`src/rtl/axis_chk_pkg.sv`:
```
// rtl/axis_chk_pkg.sv - shared FSM states, event record and LFSR constants for the AXIS sample checker
package axis_chk_pkg;

    typedef enum logic [1:0] {
        ST_IDLE  = 2'd0,
        ST_RUN   = 2'd1,
        ST_DRAIN = 2'd2
    } chk_state_e;

    // Per-beat outcome, captured at the accepting edge and applied to the stats one cycle later
    typedef struct packed {
        logic err;
        logic data_err;
        logic last_err;
        logic good;
    } chk_evt_t;

    // Fibonacci taps 16,14,13,11 expressed as bit positions 15,13,12,10
    localparam logic [15:0] LFSR_SEED = 16'hACE1;
    localparam logic [15:0] LFSR_TAPS = 16'hB400;

    function automatic logic [15:0] lfsr_next(input logic [15:0] cur);
        return {cur[14:0], ^(cur & LFSR_TAPS)};
    endfunction

endpackage

```
`src/rtl/axis_chk_lfsr.sv`:
```
// rtl/axis_chk_lfsr.sv - free-running 16-bit Fibonacci LFSR used to throttle the checker's tready
module axis_chk_lfsr
    import axis_chk_pkg::*;
(
    input  logic Clk,
    input  logic ResetN,
    output logic o_bit
);

    logic [15:0] r_lfsr;

    always_ff @(posedge Clk) begin
        if (!ResetN) begin
            r_lfsr <= LFSR_SEED;
        end else begin
            r_lfsr <= lfsr_next(r_lfsr);
        end
    end

    assign o_bit = r_lfsr[0];

endmodule

```
`config.mk`:
```
export PLATFORM = asap7
export DESIGN_NAME = axis_chk_lfsr
export DESIGN_NICKNAME = d
export VERILOG_FILES = /design/src/rtl/axis_chk_pkg.sv /design/src/rtl/axis_chk_lfsr.sv
export SDC_FILE = /design/constraint.sdc
export NUM_CORES = 1
export LEC_CHECK = 0
export ABC_CLOCK_PERIOD_IN_PS = 488
export BUFFER_PORTS_ARGS = -buffer_cell BUFx2_ASAP7_75t_R
export CORE_AREA = 0.5 0.5 4.6 4.8
export CORNER = WC
export DETAILED_ROUTE_END_ITERATION = 6
export DIE_AREA = 0 0 5.1 5.3
export PLACE_DENSITY = 0.6
export SLEW_MARGIN = 25
export SYNTH_ARGS = -nofsm -noshare
export SYNTH_HDL_FRONTEND = slang
export SYNTH_SLANG_ARGS = --single-unit
```
`constraint.sdc`:
```
# times in ps, capacitances in fF
create_clock -name Clk -period 488 [get_ports Clk]
set_clock_uncertainty 5 [all_clocks]
set_input_delay 48.8 -clock Clk [delete_from_list [all_inputs] [get_ports Clk]]
set_output_delay 48.8 -clock Clk [all_outputs]
set_load 5 [all_outputs]
```
==> results of run 1 <==
-- cells by family (layout without fill, tap and decap cells) --
| group | Yosys count | in the layout | share of synthesized area |
|---|---|---|---|
| simple gates | 16 | 16 | 0.205 |
| buf+inv | 9 | 14 | 0.0656 |
| flops | 16 | 16 | 0.656 |
| xor+xnor | 3 | 3 | 0.0738 |
-- cell usage in the layout (no fill, tap or decap), drive strengths merged --
cell,netlist,layout
AND2,8,8
BUF,1,6
DFFHQN,16,16
INV,8,8
NAND2,8,8
XNOR2,1,1
XOR2,2,2
-- worst paths after layout --
check / startpoint / end / slack, ps / depth (start not counted)
max: r_lfsr[0] / o_bit / 220 / 2
min: ResetN / r_lfsr[0] / 21 / 2
max reg2reg: r_lfsr[10] / r_lfsr[0] / 258 / 3
min reg2reg: r_lfsr[9] / r_lfsr[10] / 56 / 1
-- Yosys cell counts, drive strengths merged --
| master | number |
|---|---|
| XOR2 | 2 |
| NAND2 | 8 |
| INV | 8 |
| XNOR2 | 1 |
| BUF | 1 |
| AND2 | 8 |
| DFFHQN | 16 |
-- per-layer routing --
layer | track usage | vias to the layer above | routed length, um
M7 | 0 | - | 0
M6 | 0 | 0 | 0
M5 | 0.0150 | 0 | 1
M4 | 0.0265 | 3 | 3
M3 | 0.0722 | 5 | 29
M2 | 0.0877 | 142 | 27
M1 | - | 127 | -
-- worst max-delay path: stages (launching register included) --
cell and delay (ps):
DFFHQNx1 84, INVx1 22, BUFx2 44
-- per-stage QoR --
stage,instance area (um2),cells
final,8.35,79
after global routing,8.35,79
after CTS,8.35,79
after detailed placement,8.02,75
after global placement,8.02,75
after floorplan,7.12,44
-- layout make-up --
class	count	area share
Sequential cell	16	0.558
Multi-Input combinational cell	19	0.237
Timing Repair Buffer	2	0.0175
Inverter	8	0.0419
Clock buffer	4	0.0401
Tap cell	30	0.105
-- power groups by stage --
stage	Clock, mW	Combinational, mW	Sequential, mW
3_5_place_dp	0	0.00561	0.0347
2_1_floorplan	0	0.00485	0.0346
3_3_place_gp	0	0.00545	0.0347
4_1_cts	0.0170	0.00565	0.0336
6_report	0.0167	0.00554	0.0336
5_1_grt	0.0179	0.00592	0.0337
==> run metrics, run 1 <==
outcome finished clean; Storage cell area 4.67 um2; Final TNS setup 0 ps; syn avg cell area between 0.15 and 0.2 um2; Residual DRC 0; Slew Viols, Final 0; worst-margin pin slew 107 ps; Synth Net Count between 40 and 50; Total Power about 0.056 mW; cell accounting for the most synthesized area DFFHQNx1; top area cells in the synthesized netlist DFFHQNx1, AND2x2, NAND2x1; hold_buf cts 0; DRT antenna net count 0; post-layout min period approximately 270 ps; Ant. Diodes 0; Distinct cells, synth 8; pre-CTS WS ~260 ps; post-DP HPWL 49 um; drt first pass iters 2; clk slew on worst S/H paths 43 ps; # nets final 52; Hold Crit Class in2reg; max reg flops 16; Int Power 0.0430 mW; number of global-route vias before repair ~330; Die Y-Extent between 5 and 6 um; layout cell share with drive strength beyond 1 0.306; Worst EP arrival 214 ps; Critical Path Start Type flop; Slew HR 0.666; DR vias/cell 3.51; Combinational Power Share 0.099; Leak around 81 nW; CTS root buffer BUFx2; kind of critical path reg2out; Regs by FF count r_lfsr: 16 flops; footprint of the multi-input gates 1.98 um2; Max Fanout on Critical Path 2; crit path capture type output pin; die area ~27 um2; Synth Warn # 1; die width 5.10 um; fin worst setup slack 220 ps; Switching Fraction 0.229; clock network fraction of total power 0.299; share of the synthesized area in the top cell type 0.656; Psw 0.0128 mW; Hold Worst Slack 21.0 ps; final hold vios 0; Post-Syn Area 7.12 um2; Post-CTS Setup Bufs 0; Largest Register r_lfsr; Routed WL 62 um; largest net degree at the start of global routing 17; Fill cells 86; buffers added on ports 2; Core ar. 16.4 um2; peak supply drop 0.00157 V; H-tree depth 1; f_max 3740 MHz; # resized after CTS 0; GRT Total Usage 0.0404; Max Buffers Root-to-Sink 2; grt ovf 0; Wirelength per Cell 0.785 um; via count 277; CTS sink cnt 16; RSZ-0062 raised after global routing no; site row count 15; CTS Buf Count 3; Seq/Total Area, Yosys 0.656; max_cap viols 0; Initial Utilization 0.434; P per Cell Area 6680 mW/mm2; CTS tree built; Final period util 0.548; routability-driven placement congestion ratio 0.480; Worst-Skew Late Latency ~63 ps; final count of negative-setup-slack endpoints 0; Synth Instances 44; register share of total power 0.601; fin util 0.509; area delta synth->final 17.4%; drt first-iter violations 2; I/O pin cnt 3; register bit total from synthesis 16; first-pass GRT wire length 123 um; Required @ worst endpoint 434 ps
No activity file was read; power rests on OpenSTA's default activity.
==> run 2, diff against run 1 <==
ABC_AREA = 1   (was not set)
ABC_CLOCK_PERIOD_IN_PS = 278   (was 488)
PLACE_DENSITY = 0.61   (was 0.6)
clock period = 278 ps   (was 488 ps; I/O delays follow)
==> run 2 against run 1 <==
Against the previous run: clock-buffer cell count unchanged; largest power group unchanged; combinational power up 64%; cell count down 2.5%; core utilization up 0.44 points; hold slack worse by 8.4 ps; critical path depth unchanged.
==> run metrics, run 2 <==
die area 27.0 um2 (unchanged); syn avg cell area 0.177 um2 (+9.5%); hold_buf cts 1 (+1); site row count 15 (unchanged); Synth Warn # 1 (unchanged); Hold Worst Slack 12.6 ps (-8.36 ps); Max Buffers Root-to-Sink 2 (unchanged); first-pass GRT wire length 123 um (unchanged); Synth Net Count 43 (-6.5%); top area cells in the synthesized netlist DFFHQNx1, NOR2x1, NAND2x1; register bit total from synthesis 16 (unchanged); routability-driven placement congestion ratio 0.476 (-0.87%); Final period util 0.903; Leak 77.9 nW (-3.8%); largest net degree at the start of global routing 10 (-7); ys async rst share 0 (unchanged); most common cell after layout, fill and taps aside DFFHQNx1; number of global-route vias before repair 329 (+0.92%); clk slew on worst S/H paths 41 ps (-2 ps); M3 wire len 30 um (+3.4%); final hold vios 0 (unchanged); Max Fanout on Critical Path 2 (unchanged); Seq/Total Area, Yosys 0.643 (-0.0132); most frequent cells in the layout DFFHQNx1, NOR2x1, NAND2x1; drt first-iter violations 7 (+5); Required @ worst endpoint 245 ps (-189 ps); via count 293 (+5.8%); Worst-Skew Late Latency 63 ps (about the same); Largest Register r_lfsr; grt ovf 0 (unchanged); CTS tree built; RSZ-0062 raised after global routing no; Routed WL 62 um (unchanged); peak supply drop 0.00292 V (+86%); pre-CTS WS 51.1 ps (-208 ps); H-tree depth 1 (unchanged); P per Cell Area 11500 mW/mm2 (+73%); Worst EP arrival 218 ps (+4 ps); Ant. Diodes 0 (unchanged); drt first pass iters 2 (unchanged); CTS root buffer BUFx2; DRT antenna net count 0 (unchanged); M4 WL 1 um (-67%); Total Power 0.0973 mW (+74%); outcome finished clean; Regs by FF count r_lfsr: 16 flops; Synth Instances 41 (-6.8%); post-DP HPWL 46.4 um (-5.3%); Core ar. 16.4 um2 (unchanged); post-route cell area 8.43 um2 (+0.87%); final count of negative-setup-slack endpoints 0 (unchanged); f_max 3980 MHz; layout cell share with drive strength beyond 1 0.255 (-0.0508); fin util 0.514 (+0.00444); Residual DRC 0 (unchanged); synth cell count leaders DFFHQNx1, NOR2x1, NAND2x1; wire length on M2 28 um (+3.7%); kind of critical path reg2out; DR vias/cell 3.81 (+8.5%); Wirelength per Cell 0.805 um (+2.6%); Post-Place Cells 72 (-4.0%); Distinct cells, synth 11 (+3); Final TNS setup 0 ps (unchanged); buffers added on ports 2 (unchanged); max reg flops 16 (unchanged); Slew Viols, Final 0 (unchanged); post-layout min period around 250 ps; max_cap viols 0 (unchanged); # resized after CTS 0 (unchanged); Synth Flop Type DFFHQNx1; fin worst setup slack 27.0 ps (-193 ps); share of the synthesized area in the top cell type 0.643 (-0.0132); non-filler cells, final 77 (-2.5%); Area after DPL 8.02 um2 (unchanged); worst-margin pin slew 79.0 ps (-28.0 ps); most frequent cell after synthesis DFFHQNx1; die width 5.10 um (unchanged); # nets final 50 (-3.8%); I/O pin cnt 3 (unchanged); Slew HR 0.753 (+0.0874); Critical Path Start Type flop; area delta synth->final 16.1%; Hold Crit Class in2reg; CTS Buf Count 3 (unchanged); Initial Utilization 0.443 (+0.00890); GRT Total Usage 0.0398 (-0.000594); Post-CTS Setup Bufs 0 (unchanged); cell accounting for the most synthesized area DFFHQNx1; crit path capture type output pin; Post-Syn Area 7.26 um2 (+2.1%); Die Y-Extent 5.30 um (unchanged); CTS sink cnt 16 (unchanged)
-- run 2: changes by cell type after synthesis, sizes merged --
cell,delta
AOI21,+1
NAND2,+1
INV,-4
XOR2,-1
NOR2,+8
AND2,-8
-- run 2: per-layer routing --
| layer | up-vias | track usage | share of wire |
|---|---|---|---|
| M6 | 0 | 0 | 0 |
| M5 | 0 | 0.0250 | 0.016 |
| M3 | 7 | 0.0673 | 0.48 |
| M2 | 156 | 0.0911 | 0.45 |
| M4 | 4 | 0.0159 | 0.016 |
| M7 | - | 0 | 0 |
| M1 | 126 | - | - |
-- run 2: final timing paths --
path | endpoint | cells after the start | slack [ps] | from
hold / removal | r_lfsr[10] | 3 | 13 | ResetN
setup reg to reg | r_lfsr[0] | 4 | 52 | r_lfsr[10]
hold reg to reg | r_lfsr[15] | 1 | 63 | r_lfsr[14]
setup / recovery | o_bit | 2 | 27 | r_lfsr[0]
-- run 2: cell families after synthesis --
| family | after synthesis | synth area share |
|---|---|---|
| XOR/XNOR | 2 | 0.0482 |
| AO/OA/AOI/OAI | 1 | 0.0161 |
| flip-flops | 16 | 0.643 |
| AND/OR/NAND/NOR | 17 | 0.221 |
| buffers and inverters | 5 | 0.0723 |
-- run 2: power breakdown --
group          internal (mW)  switching, mW
clock                 0.0137         0.0157
sequential            0.0566        0.00212
combinational        0.00352        0.00554
-- run 2: final cells by class --
type / instances / area (um2)
clock buffer: 4 / 0.335
fill: 80 / 7.98
inverter: 4 / 0.262
multi-input combinational: 20 / 2.07
sequential: 16 / 4.67
tap: 30 / 0.875
timing repair buffer: 3 / 0.219
-- run 2: critical path, stage by stage, from the launching register on --
cell and delay [ps]:
DFFHQNx1 93, INVx1 19, BUFx2 43
==> run 3, diff against run 2 <==
CTS_BUF_LIST = BUFx16f_ASAP7_75t_R   (was not set)
==> run 3 against run 2 <==
Against the previous run: total power up 53%; first-iteration DRC count decreased by 43%; sequential share of layout area down 3.8 points; critical endpoint unchanged.
==> run metrics, run 3 (same netlist as run 2, synthesis figures left out) <==
H-tree depth 1 (unchanged); most frequent cells in the layout DFFHQNx1, NOR2x1, NAND2x1; clk slew on worst S/H paths 13 ps (-28 ps); R2R setup slack 59 ps (+7 ps); I/O pin cnt 3 (unchanged); hold_buf cts 0 (-1); Worst-Skew Late Latency 49 ps (-13 ps); Hold Crit Class in2reg; pre-CTS WS 51.1 ps (unchanged); post-DP HPWL 46.4 um (unchanged); Routed WL 66 um (+6.5%); # nets final 49 (-2.0%); outcome finished clean; CTS sink cnt 16 (unchanged); Max Buffers Root-to-Sink 2 (unchanged); Worst R2R Start r_lfsr[12]; Regs by FF count r_lfsr: 16 flops; Die Y-Extent 5.30 um (unchanged); Ant. Diodes 0 (unchanged); most common cell after layout, fill and taps aside DFFHQNx1; layout cell share with drive strength beyond 1 0.239 (-0.0162); Final TNS setup 0 ps (unchanged); CP Cell Sequence INVx1 -> BUFx2; max_cap viols 0 (unchanged); Slew Viols, Final 0 (unchanged); drt first-iter violations 4 (-3); max reg flops 16 (unchanged); Post-Place Cells 72 (unchanged); Fill cells 78 (-2.5%); Wirelength per Cell 0.868 um (+7.9%); via count 290 (-1.0%); worst-margin pin slew 78.6 ps (-0.419 ps); first-pass GRT wire length 129 um (+4.9%); Residual DRC 0 (unchanged); DRT antenna net count 0 (unchanged); Top delay family on crit path flip-flops; DR vias/cell 3.82 (+0.28%); die width 5.10 um (unchanged); Final period util 0.821 (-0.0824); Worst Setup SP r_lfsr[0]; peak supply drop 0.00388 V (+33%); area delta synth->final 24.5%; Post-CTS Setup Bufs 0 (unchanged); post-layout min period 228 ps (-22.9 ps); Crit Reg-Reg Endpoint r_lfsr[0]; kind of critical path reg2out; Slew HR 0.754 (+0.00131); cells on worst reg2reg path 4 (unchanged); site row count 15 (unchanged); Core ar. 16.4 um2 (unchanged); CTS tree built; Initial Utilization 0.443 (unchanged); drt first pass iters 2 (unchanged); final hold vios 0 (unchanged); grt ovf 0 (unchanged); Worst path slowest cell DFFHQNx1; Required @ worst endpoint 245 ps (about the same); largest net degree at the start of global routing 10 (unchanged); CTS Buf Count 3 (unchanged); P per Cell Area 16400 mW/mm2 (+42%); Max Fanout on Critical Path 2 (unchanged); CTS root buffer BUFx16f; Worst EP arrival 195 ps (-23 ps); GRT Total Usage 0.0469 (+0.00712); CP Depth 2 (unchanged); Total Power 0.149 mW (+53%); RSZ-0062 raised after global routing no; f_max 4380 MHz (+10%); routability-driven placement congestion ratio 0.476 (unchanged); Leak 94.2 nW (+21%); Largest Register r_lfsr; final count of negative-setup-slack endpoints 0 (unchanged); worst path bufs/invs 2 (unchanged); # resized after CTS 0 (unchanged); non-filler cells, final 76 (-1.3%); fin worst setup slack 49.9 ps (+22.9 ps); die area 27.0 um2 (unchanged); crit path capture type output pin; CP peak stage delay 83 ps (-10 ps); number of global-route vias before repair 327 (-0.61%); Critical Path Start Type flop; buffers added on ports 2 (unchanged); Worst Setup EP o_bit
run 3: cell types whose count changed in the layout (fill, tap and decap cells not counted), sizes merged:
cell and change:
BUF -2, INV +1
run 3: layer usage:
| metal | routed length [um] | GRT usage | vias up | part of all wire |
|---|---|---|---|---|
| M7 | 0 | 0 | - | 0 |
| M6 | 0 | 0 | 0 | 0 |
| M3 | 29 | 0.0661 | 8 | 0.44 |
| M2 | 28 | 0.0977 | 149 | 0.42 |
| M5 | 5 | 0.0499 | 0 | 0.076 |
| M4 | 2 | 0.0265 | 9 | 0.030 |
| M1 | - | - | 124 | - |
run 3: per-stage QoR:
stage	area (um2)	util	hold slack [ps]
after floorplan	7.26	-	38.1
after global placement	8.02	0.489	63.7
after detailed placement	8.02	0.489	63.4
after CTS	9.04	0.551	12.8
after global routing	9.04	0.551	16.3
final	9.04	0.551	12.3
run 3: area by class of cell:
class / instances / area, um2 / area share
clock buffer: 3 / 0.962 / 0.106
clock inverter: 1 / 0.0583 / 0.00645
inverter: 4 / 0.262 / 0.0290
multi-input combinational: 20 / 2.07 / 0.229
timing repair buffer: 2 / 0.146 / 0.0161
sequential: 16 / 4.67 / 0.516
tap: 30 / 0.875 / 0.0968
run 3: how the worst min path moves through the flow:
| stage | slack (ps) | to | from | depth (start not counted) |
|---|---|---|---|---|
| 5_1_grt | 16 | r_lfsr[15] | ResetN | 2 |
| 3_5_place_dp | 63 | r_lfsr[6] | r_lfsr[5] | 1 |
| 6_report | 12 | r_lfsr[10] | ResetN | 2 |
| 4_1_cts | 13 | r_lfsr[5] | ResetN | 2 |
| 2_1_floorplan | 38 | r_lfsr[10] | ResetN | 2 |
| 3_3_place_gp | 64 | r_lfsr[7] | r_lfsr[6] | 1 |
run 3: power by group:
part	switching (mW)	total [mW]	internal, mW
Combinational	0.00550	0.00890	0.00338
Clock	0.0210	0.0800	0.0589
Sequential	0.00213	0.0597	0.0576
